**src/rtl/mem_port_arbiter.sv**
```systemverilog
// Two-port arbiter onto one memory bus: port 0 single accesses, port 1 incrementing bursts.
// Latency: grant and strobes one edge after a request seen in IDLE; ack/rdata one edge after each beat.
// Backpressure: none; a losing or late requester waits in place until the arbiter returns to IDLE.
//
// Ports:
//   clk, reset (async, active-low)
//   req0/we0/addr0/wdata0          port-0 single access request
//   req1/we1/addr1/wdata1/len1     port-1 burst request (len1 = beats - 1)
//   gnt0/gnt1, ack0/ack1, last1    grant flags and per-beat completion pulses
//   rdata0/rdata1                  registered read data, valid with the matching ack
//   Mem_addr/Mem_wdata/MemRead/MemWrite, Mem_data   shared memory bus
//   busy                           arbiter is not IDLE
module mem_port_arbiter #(
    parameter int BURST_W   = 4,
    parameter int ADDR_STEP = 4
) (
    input  logic               clk,
    input  logic               reset,
    input  logic               req0,
    input  logic               we0,
    input  logic [31:0]        addr0,
    input  logic [31:0]        wdata0,
    input  logic               req1,
    input  logic               we1,
    input  logic [31:0]        addr1,
    input  logic [31:0]        wdata1,
    input  logic [BURST_W-1:0] len1,
    output logic               gnt0,
    output logic               gnt1,
    output logic               ack0,
    output logic               ack1,
    output logic               last1,
    output logic [31:0]        rdata0,
    output logic [31:0]        rdata1,
    output logic [31:0]        Mem_addr,
    output logic [31:0]        Mem_wdata,
    output logic               MemRead,
    output logic               MemWrite,
    input  logic [31:0]        Mem_data,
    output logic               busy
);

    localparam logic [31:0] STEP = 32'(ADDR_STEP);

    typedef enum logic [1:0] {
        IDLE = 2'd0,
        ACC0 = 2'd1,
        ACC1 = 2'd2
    } state_t;

    state_t             state_q, state_d;
    // Set when port 0 was granted last, so port 1 wins the next tie.
    logic               prio1_q;
    logic [BURST_W-1:0] beat_q;
    logic [BURST_W-1:0] len_q;
    logic               grant0, grant1, burst_end;

    always_ff @(posedge clk or negedge reset) begin
        if (!reset) begin
            state_q <= IDLE;
        end else begin
            state_q <= state_d;
        end
    end

    always_comb begin
        state_d   = state_q;
        grant0    = 1'b0;
        grant1    = 1'b0;
        burst_end = 1'b0;
        case (state_q)
            IDLE: begin
                if (req0 && (!req1 || !prio1_q)) begin
                    grant0  = 1'b1;
                    state_d = ACC0;
                end else if (req1) begin
                    grant1  = 1'b1;
                    state_d = ACC1;
                end
            end
            ACC0: state_d = IDLE;
            ACC1: begin
                if (beat_q == len_q) begin
                    burst_end = 1'b1;
                    state_d   = IDLE;
                end
            end
            default: state_d = IDLE;
        endcase
    end

    always_ff @(posedge clk or negedge reset) begin
        if (!reset) begin
            prio1_q   <= 1'b0;
            beat_q    <= '0;
            len_q     <= '0;
            gnt0      <= 1'b0;
            gnt1      <= 1'b0;
            ack0      <= 1'b0;
            ack1      <= 1'b0;
            last1     <= 1'b0;
            rdata0    <= '0;
            rdata1    <= '0;
            Mem_addr  <= '0;
            Mem_wdata <= '0;
            MemRead   <= 1'b0;
            MemWrite  <= 1'b0;
        end else begin
            ack0  <= 1'b0;
            ack1  <= 1'b0;
            last1 <= 1'b0;
            case (state_q)
                IDLE: begin
                    if (grant0) begin
                        prio1_q   <= 1'b1;
                        gnt0      <= 1'b1;
                        Mem_addr  <= addr0;
                        Mem_wdata <= wdata0;
                        MemRead   <= !we0;
                        MemWrite  <= we0;
                    end else if (grant1) begin
                        prio1_q   <= 1'b0;
                        gnt1      <= 1'b1;
                        beat_q    <= '0;
                        len_q     <= len1;
                        Mem_addr  <= addr1;
                        Mem_wdata <= wdata1;
                        MemRead   <= !we1;
                        MemWrite  <= we1;
                    end
                end
                ACC0: begin
                    ack0 <= 1'b1;
                    // MemRead still carries the sampled direction for this access.
                    if (MemRead) begin
                        rdata0 <= Mem_data;
                    end
                    gnt0     <= 1'b0;
                    MemRead  <= 1'b0;
                    MemWrite <= 1'b0;
                end
                ACC1: begin
                    ack1 <= 1'b1;
                    if (MemRead) begin
                        rdata1 <= Mem_data;
                    end
                    if (burst_end) begin
                        last1    <= 1'b1;
                        gnt1     <= 1'b0;
                        MemRead  <= 1'b0;
                        MemWrite <= 1'b0;
                        beat_q   <= '0;
                    end else begin
                        // Running sum equals start + k*STEP; 32-bit add wraps silently.
                        beat_q    <= beat_q + 1'b1;
                        Mem_addr  <= Mem_addr + STEP;
                        Mem_wdata <= wdata1;
                    end
                end
                default: ;
            endcase
        end
    end

    assign busy = (state_q != IDLE);

endmodule

```
**config.mk**
```make
export PLATFORM = asap7
export DESIGN_NAME = mem_port_arbiter
export DESIGN_NICKNAME = d
export VERILOG_FILES = /design/src/rtl/mem_port_arbiter.sv
export SDC_FILE = /design/constraint.sdc
export NUM_CORES = 1
export LEC_CHECK = 0
export BUFFER_PORTS_ARGS = -buffer_cell BUFx4_ASAP7_75t_R
export CELL_PAD_IN_SITES_DETAIL_PLACEMENT = 1
export CELL_PAD_IN_SITES_GLOBAL_PLACEMENT = 1
export CORE_MARGIN = 1
export CORE_UTILIZATION = 40
export CORNER = BC
export CTS_CLUSTER_SIZE = 10
export DETAILED_ROUTE_END_ITERATION = 7
export PLACE_DENSITY = 0.9
export REMOVE_ABC_BUFFERS = 1
export SLEW_MARGIN = 20
export SYNTH_ARGS = -nofsm -noshare
export SYNTH_HDL_FRONTEND = slang
export SYNTH_SLANG_ARGS = --single-unit
export TNS_END_PERCENT = 20
```
**constraint.sdc**
```tcl
# times in ps, capacitances in fF
create_clock -name clk -period 300 [get_ports clk]
set_input_delay 45 -clock clk [delete_from_list [all_inputs] [get_ports clk]]
set_output_delay 45 -clock clk [all_outputs]
set_load 1 [all_outputs]
```
Word-level counts from Yosys, hierarchy flattened
Cells that the tools add are included.
W data, S select, Z words.
{ "word_totals": {"inputBits": 170, "output_inout_bits": 136, "ff_bits": 146, "wordCells": 92} }
{ "op_classes": {"n_eq_ne": 11, "bitwise": 1, "n_reduce_logical": 22, "muxes": 41, "n_addsub": 2} }
{ "ops": {"columns": ["operator", "count"], "rows": [
  ["$mux W32", 6],
  ["$pmux W32 S2", 2],
  ["$add A32 B3 Y32 const B", 1],
  ["$mux W1", 21],
  ["$mux W4", 3],
  ["$ne A2 B2 Y1 const B", 6],
  ["$reduce_and A3 Y1", 4],
  ["$reduce_and A2 Y1", 5],
  ["$pmux W4 S2", 1],
  ["$reduce_bool A2 Y1", 4],
  ["$mux W2", 3],
  ["$ne A3 B3 Y1 const B", 2],
  ["$pmux W1 S3", 2],
  ["$add A4 B1 Y4 const B", 1],
  ["$eq A4 B4 Y1", 1],
  ["$logic_not A1 Y1", 4],
  ["$pmux W1 S2", 2],
  ["$pmux W2 S2", 1],
  ["$reduce_and A4 Y1", 1],
  ["$reduce_bool A3 Y1", 1],
  ["$eq A2 B1 Y1 const B", 1],
  ["$eq A2 B2 Y1 const B", 1],
  ["$logic_not A2 Y1", 1],
  ["$logic_and A1 B1 Y1", 1],
  ["2 further kinds", 2]
]} }

Longest topological paths before layout
Gate-level depths: netlist of the first run.
{ "depth": {"ltp_word": 8, "depth_mapped": 10, "mapped_depth_nobuf": 8} }

Worst setup path after synthesis of the first run
OpenSTA, ideal clock, no wires.
{ "synth_timing": {"path_kind": "reg-to-reg", "from": "register Mem_addr[4]", "to": "register Mem_addr[29]", "t_required_ps": 284.8, "n_path_buf": 2, "path_stages_with_launch": 9, "t_arrival_ps": 234.4, "setup_ps": 15.2, "setup_slack_ps": 50.4, "period_less_slack_ps": 249.6, "cell_sequence": "DFFASRHQNx1 > OR4x2 > OR4x1 > BUFx6f > OR3x2 > BUFx6f > OR4x1 > AO21x1 > AOI22x1"} }
{ "synth_between": {"elab_chain_cells": 3} }
{ "synth_rtl": {"columns": ["item", "line", "rtl"], "rows": [
  ["start: declaration", "35", "output logic [31:0] Mem_addr,"],
  ["start signal: assignment", "117", "Mem_addr <= addr0;"],
  ["start signal: assignment", "126", "Mem_addr <= addr1;"],
  ["start signal: assignment", "156", "Mem_addr <= Mem_addr + STEP;"],
  ["$add A32 B3 Y32", "156", null],
  ["$mux W32", "147", "if (burst_end) begin"],
  ["$pmux W32 S2", "112", "case (state_q)"]
]} }
No other way between the ends. The select of a mux whose other input is x is not followed.
A chain may end at the register's enable or synchronous reset.

Worst setup path after layout of the first run
{ "layout_timing": {"from": "register state_q[0]", "to": "register Mem_addr[7]"} }
{ "layout_between": {"elab_chain_cells": 4, "elab_cells_between_ends": 11, "cone_classes": "eq/ne: 3; mux: 5; reduce/logical: 3"} }
{ "layout_rtl": {"columns": ["item", "line", "rtl"], "rows": [
  ["start: declaration", "51", "state_t state_q, state_d;"],
  ["start signal: assignment", "62", "state_q <= state_d;"],
  ["$eq A2 B2 Y1 / $logic_not A2 Y1 (equally long branches)", "71, 112", null],
  ["$mux W1", "71", "case (state_q)"],
  ["$ne A2 B2 Y1 (no source line), or another cell as far along", null, null],
  ["$reduce_and A3 Y1 (no source line) / $pmux W32 S2 (equally long branches)", null, null]
]} }
Parallel ways exist; a longest one is shown, timed or not.

==> results.txt, run 1 <==
Dividing the detail-routed wire length by the instance count gives 2.27 µm. In the synthesized netlist, the cells that appear most often are 179 x AO21x1_ASAP7_75t_R, 152 x INVx1_ASAP7_75t_R, 146 x DFFASRHQNx1_ASAP7_75t_R. The final hold violation count was 0. The number of vias per cell came out at 6.55.

The worst setup slack for register-to-register paths is 26 ps. The number of standard cells after synthesis came out at 874. The number of nets in the layout came out at 1515. The die covers 362 µm². STA puts the critical path data arrival time at 321 ps. For hold timing, the worst endpoint is Mem_addr[29]$_DFFE_PN0P_.

Ranked by total cell area, the synthesized netlist is headed by DFFASRHQNx1_ASAP7_75t_R 48%, AO21x1_ASAP7_75t_R 13%, AND2x2_ASAP7_75t_R 6.3%, INVx1_ASAP7_75t_R 5.7%, NOR2x1_ASAP7_75t_R 5.7%. The worst path required time is 346 ps. The total of buffers placed on input and output ports came out at 305. The clock skew after layout is 4.72 ps.

The area share of the largest cell type after synthesis came out at 0.477. The unique cell type count in the Yosys netlist is 37. The starting density of the core is 0.409. The pre-antenna-repair detailed-routing pass consisted of 4 iterations. The net switching power of the design is 1830 µW. The number of design-rule violations left by the first detailed-router iteration came out at 241. Setup repair after global routing left no endpoint under its margin. The number of warnings printed during yosys synthesis came out at 1.

The number of cells on the worst reg-to-reg path is 7. The detail route stage leaves a number of antenna-violating nets equal to 0. The startpoint identified for the worst register-to-register timing path is state_q[0]$_DFFE_PN0P_. The wire length the detailed router placed on M2 is 1.17 mm. Entering global routing, the biggest net connects 72 pins.

After synthesis, the share of flip-flops with an asynchronous set or reset is 1.00. The global-route wire length before repair is 5.02 mm. Summed over all nets, wire length on M4 after detailed routing comes to 475 µm.

The number of cells on the worst hold path came out at 3. The routability congestion estimate is 0.549. The floorplan step set the die height to 19.0 µm. The number of maximum-capacitance violations came out at 0.

The core area is 284 µm². The signed area change from the synthesized netlist to the final layout is 40.7%. The switching portion of total power is 0.369. The maximum frequency from static timing analysis is 3640 MHz. The hold slack came out at 1.19 ps.

The logic gate share of total power came out at 0.551. The number of primary I/O pins is 306. The worst hold path begins at addr0[29]. The power density over the cells came out at 30400 nW/µm². The sequential cell area fraction in the yosys report came out at 0.477.

The number of setup buffers added after CTS is 0. The period utilization came out at 0.915. The shortest period the worst path allows came out at 274 ps. Across the VDD grid, the largest voltage drop is 0.00759 V.

The internal cell power came out at 3130 µW. The antenna diode count is 0. The endpoint identified for the worst register-to-register timing path is Mem_addr[7]$_DFFE_PN0P_. The clock latency on the worst-skew pair came out at 64 ps. The type of the most critical hold path is input pin to register. The detailed-route wire length came out at 3.36 mm. At the pin with the least slew margin, the transition time is 181 ps. After detailed routing, no signal wire sits above M5.

TritonCTS built the clock tree. The number of core rows came out at 62. The analysis attributes to cell leakage a power of 0.0845 µW. The flip-flop cell with the highest count after synthesis is DFFASRHQNx1_ASAP7_75t_R.

The most instantiated library cell after synthesis is AO21x1_ASAP7_75t_R. After routing, the total negative slack on setup checks comes to 0 ps. The wire length on M3 came out at 1.57 mm. The via count came out at 9709.

STA classifies the critical path endpoint as a register. The mean instance size in the synthesized netlist is 0.133 µm². The buffer levels on the longest clock path came out at 2.

The number of endpoints failing setup at the final stage came out at 0. In this run the cell area of the synthesized design comes to 116 µm². The die span in x is 19.0 µm. Clock-pin slew was measured on the worst setup and hold paths at 16 ps. Summed over all layers, the global routing overflow is 0. The worst slew margin relative to its limit came out at 0.435. The number of global-route vias before repair came out at 9457. The number of inserted filler cells in the final layout is 2092.

The max-slew violation count is 0. The total number of clock tree sinks came out at 146. The wire-length estimate of the detail-placed layout is 2.48 mm. The worst setup path is launched from a register. The largest total area in the synthesized netlist belongs to DFFASRHQNx1_ASAP7_75t_R.

The flow ran to the end, and the final reports show no timing, DRC or antenna violations. The deepest level of the CTS H-tree came out at 4. The number of synthesized register bits is 146. The global-route usage over all layers came out at 0.109.

The cell sitting at the root of the clock tree is a BUFx4_ASAP7_75t_R. The share of power burned in the clock network is 0.143. The kind of critical path is register to register. Of the total power, registers draw 0.306. The clock buffer count from CTS is 17.

The number of remaining DRC errors is 0. The share of final-layout standard cells stronger than drive strength 1 came out at 0.412. The maximum fanout count along the critical path is 71.
==> logic make-up after synthesis <==
logic type,Yosys count,share of synthesized area
simple gates,242,0.189
compound gates,271,0.229
other cells,1,0.000377
flops,146,0.477
xor+xnor,5,0.00691
buf+inv,209,0.0978
==> worst max-delay path: stages (launching register included) <==
cell,delay [ps]
DFFASRHQNx1_ASAP7_75t_R,43
AND2x2_ASAP7_75t_R,24
INVx2_ASAP7_75t_R,10
AO211x2_ASAP7_75t_R,21
BUFx6f_ASAP7_75t_R,23
OA211x2_ASAP7_75t_R,54
AO21x1_ASAP7_75t_R,18
AOI21x1_ASAP7_75t_R,9
==> power by group through the flow <==
stage | clock, µW | sequential [µW] | combinational (µW)
floorplan | 0 | 1500 | 1780
global placement | 0 | 1520 | 2680
detailed placement | 0 | 1530 | 2710
CTS | 712 | 1520 | 2730
global route | 739 | 1540 | 2850
finish | 709 | 1520 | 2730
==> layer usage <==
layer,track usage,vias to the layer above
M5,0.0329,0
M2,0.239,5250
M4,0.0560,131
M3,0.208,715
M1,-,3613
M6,0,0
M7,0,-
==> registers in the layout, summed over array words and instances, names as in the netlist <==
signal     flops
MemRead        1
MemWrite       1
Mem_addr      32
Mem_wdata     32
ack0           1
ack1           1
beat_q         4
gnt0           1
gnt1           1
last1          1
len_q          4
prio1_q        1
rdata0        32
rdata1        32
state_q        2
==> area by class of cell <==
cell class	instances	area, µm²	share of cell area
flip-flops and latches	146	55.3	0.339
multi-input cells	518	49.3	0.302
repair buffers	361	36.2	0.222
inverters	155	6.84	0.0419
tie cells	146	6.39	0.0391
well taps	124	3.62	0.0221
clock buffers	18	3.54	0.0217
clock inverters	14	2.07	0.0127
==> per-stage QoR <==
stage / total power, µW / instances / utilization / cell area, µm² / setup WS, ps
6_report: 4960 / 1482 / 0.575 / 163 / 25.6
5_1_grt: 5130 / 1482 / 0.575 / 163 / 22.2
4_1_cts: 4960 / 1465 / 0.571 / 162 / 32.2
3_5_place_dp: 4240 / 1412 / 0.546 / 155 / 35.3
3_3_place_gp: 4200 / 1412 / 0.546 / 155 / 38.7
2_1_floorplan: 3280 / 965 / - / 118 / -151
==> worst max path at each step <==
| stage | from | to | slack, ps | cells after the start |
|---|---|---|---|---|
| 2_1_floorplan | state_q[1]$_DFFE_PN0P_ | Mem_addr[20]$_DFFE_PN0P_ | -151 | 7 |
| 3_3_place_gp | Mem_addr[10]$_DFFE_PN0P_ | Mem_addr[29]$_DFFE_PN0P_ | 39 | 6 |
| 3_5_place_dp | Mem_addr[10]$_DFFE_PN0P_ | Mem_addr[29]$_DFFE_PN0P_ | 35 | 6 |
| 4_1_cts | Mem_addr[10]$_DFFE_PN0P_ | Mem_addr[29]$_DFFE_PN0P_ | 32 | 6 |
| 5_1_grt | Mem_addr[10]$_DFFE_PN0P_ | Mem_addr[29]$_DFFE_PN0P_ | 22 | 6 |
| 6_report | state_q[0]$_DFFE_PN0P_ | Mem_addr[7]$_DFFE_PN0P_ | 26 | 7 |
==> cells in the final DEF, fill, tap and decap left out, types with 2 or more instances in the layout <==
cell                      synthesis  routed
OAI21x1_ASAP7_75t_R              11      11
BUFx2_ASAP7_75t_R                45      38
AND3x2_ASAP7_75t_R                0       2
INVx5_ASAP7_75t_R                 0       7
BUFx4_ASAP7_75t_R                 0     306
AND4x1_ASAP7_75t_R                3       3
OA211x2_ASAP7_75t_R              12      12
AOI22x1_ASAP7_75t_R               9       9
INVx2_ASAP7_75t_R                 2       2
CKINVDCx6p67_ASAP7_75t_R          0       3
OA22x2_ASAP7_75t_R                4       4
AO21x1_ASAP7_75t_R              179     179
OR4x2_ASAP7_75t_R                 5       5
OR2x4_ASAP7_75t_R                 2       2
AO32x1_ASAP7_75t_R                4       4
AND3x1_ASAP7_75t_R               13      11
BUFx10_ASAP7_75t_R                0      16
OR4x1_ASAP7_75t_R                10      10
OR3x1_ASAP7_75t_R                14      14
XOR2x2_ASAP7_75t_R                5       5
AOI21x1_ASAP7_75t_R              15      15
OR3x4_ASAP7_75t_R                 3       3
OA21x2_ASAP7_75t_R               30      30
AO22x1_ASAP7_75t_R                4       4
OR2x2_ASAP7_75t_R                15      15
OR3x2_ASAP7_75t_R                 2       2
TIEHIx1_ASAP7_75t_R               1     146
AND2x2_ASAP7_75t_R               83      83
DFFASRHQNx1_ASAP7_75t_R         146     146
INVx1_ASAP7_75t_R               152     152
BUFx6f_ASAP7_75t_R                2      12
INVx3_ASAP7_75t_R                 1       4
AO221x1_ASAP7_75t_R               2       2
BUFx3_ASAP7_75t_R                 3       6
NOR2x1_ASAP7_75t_R               76      76
OR5x1_ASAP7_75t_R                 4       4
NAND2x1_ASAP7_75t_R              11      11
==> repair_timing <==
| action | CTS | global route |
|---|---|---|
| hold endpoints to repair | 27 | 31 |
| resized for setup | 0 | 0 |
| hold buffers | 21 | 17 |
No activity file was read; power rests on OpenSTA's default activity.
==> inputs of run 2 (changes only) <==
CELL_PAD_IN_SITES_DETAIL_PLACEMENT = 0   (was 1)
CELL_PAD_IN_SITES_GLOBAL_PLACEMENT = 2   (was 1)
CORE_UTILIZATION = 32   (was 40)
PLACE_DENSITY = 0.89   (was 0.9)
==> results.txt, run 2 (synthesis gave the netlist of run 1 again) <==
The flow ran to the end, and the final reports show no timing, DRC or antenna violations. The clock buffer count from CTS came out at 17 (unchanged). The residual overflow from global routing is 0 (unchanged). The detailed-route wire length came to 3.15 mm (-6.2%).

The starting density of the core came to 0.323 (-0.0858). The leakage power was 0.0850 µW (+0.54%). The minimum setup slack after placement is 49.4 ps (+14.1 ps).

The critical path data arrival time is 319 ps (-2 ps). The hold slack is 1.70 ps (+0.514 ps). The measured slew at the worst slew-check pin is 210 ps (+28.6 ps). In the layout the commonest cells are 306 x BUFx4_ASAP7_75t_R, 179 x AO21x1_ASAP7_75t_R, 152 x INVx1_ASAP7_75t_R. The number of maximum-capacitance violations is 0 (unchanged).

The core area came out at 359 µm² (+27%). The number of remaining DRC errors came to 0 (unchanged). The total of buffers placed on input and output ports is 305 (unchanged). The global-route wire length before repair is 4.85 mm (-3.3%). The worst vdd rail ir drop is 0.00910 V (+20%). The clock slew seen by the registers of the worst setup and hold paths came out at 12 ps (-4 ps). The worst path required time is 355 ps (+9 ps). The largest net degree at the start of global routing came to 72 (unchanged).

The number of inserted filler cells in the final layout is 1889 (-9.7%). The wire length per cell after detailed routing came out at 2.11 µm (-7.1%). The maximum frequency from static timing analysis is 3800 MHz (+4.2%). The clock skew after layout came out at 4.30 ps (-0.420 ps).

The kind of critical path is register to register. The number of design-rule violations left by the first detailed-router iteration was 254 (+5.4%). The max-slew violation count came out at 0 (unchanged).

The die extent in y was 21.0 µm (+11%). The share of final-layout standard cells stronger than drive strength 1 was 0.413 (about the same). The detailed-routing iteration count for the pre-antenna-repair pass came out at 3 (-1).

The period utilization came to 0.878 (-0.0366). The endpoint of the most critical register-to-register path is Mem_wdata[31]$_DFFE_PN0P_. The multi-input gate area in the final layout is 49.4 µm² (+0.12%). The utilization after layout is 0.456 (-0.120). The antenna diode count is 0 (unchanged). In this run the worst hold path is classified as input pin to asynchronous set/reset pin. The deepest level of the CTS H-tree was 4 (unchanged). The number of primary I/O pins came out at 306 (unchanged). Leaving out fill and tap cells, the most frequent cell in the layout is BUFx4_ASAP7_75t_R. The capturing element type of the critical path is a register. The routability congestion estimate came out at 0.561 (+2.2%). The final hold violation count came out at 0 (unchanged).

TritonCTS built the clock tree. The die span in x is 21.0 µm (+11%). The count of nets left with antenna violations after detail routing is 0 (unchanged). The total number of clock tree sinks is 146 (unchanged).

The power density over the cells came out at 30400 nW/µm² (about the same). The number of nets in the layout is 1514 (-0.066%). The buffer levels on the longest clock path is 2 (unchanged). The number of instances resized during post-cts repair came to 0 (unchanged).

The worst setup slack for register-to-register paths is 37 ps (+11 ps). The die footprint is 443 µm² (+22%). The reg-to-reg startpoint is beat_q[0]$_DFFE_PN0P_. The number of setup buffers added after CTS was 0 (unchanged).

The number of global-route vias before repair is 9010 (-4.7%). The number of core rows came out at 70 (+13%). The depth of the most critical reg-to-reg path came out at 7 (unchanged). The final worst-path setup slack was 36.5 ps (+11.0 ps). The clock latency on the worst-skew pair is 63 ps (about the same).

The shortest period the worst path allows is 263 ps (-11.0 ps). The number of hold-repair buffers added at the cts stage came out at 32 (+52%). The via count is 9292 (-4.3%). The cell at the root of the clock tree is BUFx4_ASAP7_75t_R. The number of endpoints failing setup at the final stage came to 0 (unchanged).

STA classifies the critical path startpoint as a register. The maximum fanout count along the critical path is 35 (-51%). The worst setup path startpoint is beat_q[0]$_DFFE_PN0P_. The flip-flop and latch area was 55.3 µm² (unchanged). The signed area change from the synthesized netlist to the final layout is 41.1%. The detailed placer's ending HPWL was 2.41 mm (-2.8%). The worst slew margin relative to its limit is 0.345 (-0.0895). Setup repair after global routing left no endpoint under its margin.

The number of vias per cell came to 6.21 (-5.3%). The global-route usage over all layers was 0.0869 (-0.0216).
-- run 2: changes by cell type in the layout (fill, tap and decap cells not counted), sizes merged --
cell	before	now
INV	166	163
CKINVDC	3	1
BUF	379	383
-- run 2: worst max-delay path by stage --
stage | to | slack, ps | depth (start not counted)
2_1_floorplan | Mem_addr[20]$_DFFE_PN0P_ | -151 | 7
3_3_place_gp | Mem_wdata[11]$_DFFE_PN0P_ | 52 | 7
3_5_place_dp | Mem_wdata[0]$_DFFE_PN0P_ | 49 | 7
4_1_cts | Mem_wdata[13]$_DFFE_PN0P_ | 47 | 7
5_1_grt | Mem_wdata[12]$_DFFE_PN0P_ | 31 | 7
6_report | Mem_wdata[31]$_DFFE_PN0P_ | 37 | 7
-- run 2: layout make-up --
class	count	area share
timing repair buffer	360	0.221
multi-input combinational	518	0.302
tap	140	0.0249
clock inverter	9	0.00624
tie	146	0.0390
inverter	155	0.0418
sequential	146	0.338
clock buffer	23	0.0274
-- run 2: routing by layer --
layer | routed length (µm) | vias up | track usage
M4 | 453 | 130 | 0.0501
M2 | 1250 | 4936 | 0.202
M6 | 0 | 0 | 0
M1 | - | 3611 | -
M7 | 0 | - | 0
M5 | 117 | 0 | 0.0218
M3 | 1340 | 615 | 0.157
-- run 2: through the flow --
step	instance area (µm²)	cells	power (µW)	setup TNS, ps
after floorplan	118	965	3280	-8294
after global placement	156	1429	4230	0
after detailed placement	156	1429	4250	0
after CTS	163	1493	5010	0
after global routing	164	1497	5170	0
final	164	1497	4970	0
-- run 2: report_power, final --
group	leakage (µW)	internal [µW]	switching (µW)	total, µW
clock	0.00486	434	309	743
combinational	0.0634	1530	1190	2720
sequential	0.0168	1240	268	1510
-- run 2: critical path, stage by stage, from the launching register on --
cell and delay, ps:
DFFASRHQNx1_ASAP7_75t_R 53, XOR2x2_ASAP7_75t_R 24, OR4x1_ASAP7_75t_R 38, AND2x2_ASAP7_75t_R 27
OR2x2_ASAP7_75t_R 32, BUFx6f_ASAP7_75t_R 26, AND2x2_ASAP7_75t_R 25, AO21x1_ASAP7_75t_R 15
==> inputs of run 3 (changes only) <==
CORE_UTILIZATION = 29   (was 32)
PLACE_DENSITY = 0.86   (was 0.89)
clock period = 240 ps   (was 300 ps; I/O delays follow)
==> results.txt, run 3 (synthesis gave the netlist of run 1 again) <==
The detailed placer's ending HPWL is 2.48 mm (+3.2%). The count of nets left with antenna violations after detail routing came to 0 (unchanged). The residual overflow from global routing came out at 0 (unchanged). Among cell families on the critical path, the largest total delay comes from compound AO/OA/AOI/OAI gates. The run finished with clean final reports. The die extent in y is 22.0 µm (+4.6%).

The total of buffers placed on input and output ports came out at 305 (unchanged). The multi-input gate area in the final layout is 49.4 µm² (unchanged). The minimum setup slack after placement was 4.46 ps (-45.0 ps).

The maximum frequency from static timing analysis came out at 4210 MHz (+11%). The number of remaining DRC errors came out at 0 (unchanged). The final hold violation count came to 0 (unchanged).

The worst vdd rail ir drop came out at 0.00858 V (-5.6%). Tracing the worst setup path back leads to its startpoint at state_q[1]$_DFFE_PN0P_. The global-route usage over all layers came out at 0.0820 (-0.00486). The maximum fanout count along the critical path is 54 (+54%).

The number of global-route vias before repair is 9313 (+3.4%). The worst path required time was 287 ps (-69 ps). The die span in x is 22.0 µm (+4.6%). The via count is 9662 (+4.0%). The flip-flop and latch area is 55.3 µm² (unchanged). The die footprint is 484 µm² (+9.3%).

The number of inserted filler cells in the final layout came to 2085 (+10%). The wire length per cell after detailed routing is 2.04 µm (-3.0%). The post-route cell area came out at 170 µm² (+4.1%). The kind of critical path is register to register.

The total number of clock tree sinks is 146 (unchanged). The number of design-rule violations left by the first detailed-router iteration is 208 (-18%). The worst path buffer plus inverter count is 3 (+2).

The period utilization came to 0.989 (+0.110). The buffer levels on the longest clock path is 2 (unchanged). The number of cells on the worst hold path is 4. The instance count on the critical path is 8 (+1).

The critical path goes through AND2x2 -> INVx2 -> AO211x2 -> BUFx6f -> BUFx6f -> AO21x1 -> OAI21x1 -> AOI22x1. The number of maximum-capacitance violations came out at 0 (unchanged). The number of vias per cell came out at 6.11 (-1.5%).

The clock slew seen by the registers of the worst setup and hold paths is 14 ps (+2 ps). The worst setup path is captured at a register. The worst slew margin relative to its limit is 0.517 (+0.172). The core area came to 393 µm² (+9.3%). The type of the most critical hold path is input pin to register. In this run the most critical hold path is launched from addr0[25]. The deepest level of the CTS H-tree came out at 4 (unchanged). The post-detailed-placement cell area is 159 µm² (+2.0%).

The clock skew after layout is 3.75 ps (-0.549 ps). The top cell types in the final layout, fill and taps aside, are 306 x BUFx4_ASAP7_75t_R, 179 x AO21x1_ASAP7_75t_R, 152 x INVx1_ASAP7_75t_R. The shortest period the worst path allows is 237 ps (-26.2 ps).

The reg-to-reg startpoint is state_q[1]$_DFFE_PN0P_. The most numerous cell type found on the critical path is BUFx6f_ASAP7_75t_R. The routability congestion estimate was 0.555 (-1.2%).

The clock latency on the worst-skew pair is 64 ps (about the same). The leakage power is 0.0905 µW (+6.5%). The overall power after layout came out at 6450 µW (+30%).

The depth of the most critical reg-to-reg path came to 8 (+1). The power density over the cells came to 37900 nW/µm² (+25%). The largest net degree at the start of global routing came out at 65 (-9.7%). The detailed-route wire length is 3.23 mm (+2.5%). STA classifies the critical path startpoint as a register. The global-route wire length before repair is 5.02 mm (+3.4%).

The max-slew violation count is 0 (unchanged). The number of core rows came out at 73 (+4.3%). The largest incremental delay on the critical path is 45 ps (-8 ps). The antenna diode count is 0 (unchanged). The final worst-path setup slack is 2.73 ps (-33.8 ps). The detailed-routing iteration count for the pre-antenna-repair pass is 4 (+1).

The cell at the root of the clock tree is BUFx4_ASAP7_75t_R. The number of nets in the layout is 1594 (+5.3%). The number of endpoints failing setup at the final stage came out at 0 (unchanged).

The share of final-layout standard cells stronger than drive strength 1 came out at 0.445 (+0.0319). The measured slew at the worst slew-check pin is 155 ps (-55.0 ps). The number of instances resized during post-cts repair came out at 0 (unchanged). The starting density of the core is 0.295 (-0.0275). TritonCTS built the clock tree. The signed area change from the synthesized netlist to the final layout is 46.9%. The library cell used most frequently in the layout, excluding fill and tap cells, is BUFx4_ASAP7_75t_R.

The number of primary I/O pins was 306 (unchanged). The critical path data arrival time was 284 ps (-35 ps). For this design, the slowest cell found on the critical path is DFFASRHQNx1_ASAP7_75t_R.

The clock buffer count from CTS came out at 17 (unchanged).
[run 3: cell types whose count changed in the layout (fill, tap and decap cells not counted), sizes merged]
cell,previous run,this run
BUF,383,466
CKINVDC,1,0
INV,163,159
[run 3: repair_timing]
item | CTS | global route
hold buffers | 72 | 9
endpoints found under the setup margin | 0 | 1
setup buffers | 0 | 3
hold endpoints to repair | 79 | 10
[run 3: worst register-to-register path, stage delays in order, from the launching register on]
cell	delay (ps)
DFFASRHQNx1_ASAP7_75t_R	45
AND2x2_ASAP7_75t_R	22
INVx2_ASAP7_75t_R	8
AO211x2_ASAP7_75t_R	21
BUFx6f_ASAP7_75t_R	27
BUFx6f_ASAP7_75t_R	52
AO21x1_ASAP7_75t_R	23
OAI21x1_ASAP7_75t_R	10
AOI22x1_ASAP7_75t_R	13
[run 3: layout make-up]
type | instances | area share
clock buffers | 26 | 0.0311
clock inverters | 4 | 0.00214
inverters | 155 | 0.0401
multi-input cells | 518 | 0.290
flip-flops and latches | 146 | 0.325
well taps | 146 | 0.0250
tie cells | 146 | 0.0375
repair buffers | 440 | 0.250
[run 3: metal layers]
| metal | routed length, µm | GRT usage | up-vias |
|---|---|---|---|
| M1 | - | - | 3769 |
| M2 | 1250 | 0.183 | 5124 |
| M3 | 1430 | 0.151 | 618 |
| M4 | 414 | 0.0468 | 147 |
| M5 | 130 | 0.0254 | 4 |
| M6 | 1 | 0 | 0 |
| M7 | 0 | 0 | - |
[run 3: report_power, final]
group | switching (µW) | internal [µW]
sequential | 281 | 1550
combinational | 1580 | 2040
clock | 369 | 626
[run 3: final timing paths]
path	to	slack, ps
worst min-delay path	Mem_addr[25]$_DFFE_PN0P_	5
worst max-delay path	Mem_addr[13]$_DFFE_PN0P_	3
worst max register to register	Mem_addr[13]$_DFFE_PN0P_	3
max in group asynchronous	Mem_wdata[25]$_DFFE_PN0P_	171
worst min register to register	gnt0$_DFFE_PN0P_	39
min in group asynchronous	MemWrite$_DFFE_PN0P_	11
[run 3: through the flow]
stage | utilization | hold slack [ps] | TNS [ps] | cells
finish | 0.434 | 4.61 | 0 | 1581
floorplan | - | 19.1 | -15670 | 965
global route | 0.434 | 0.182 | -0.00600 | 1581
CTS | 0.431 | 0.0194 | 0 | 1569
global placement | 0.404 | 38.4 | 0 | 1467
detailed placement | 0.404 | 38.5 | 0 | 1467
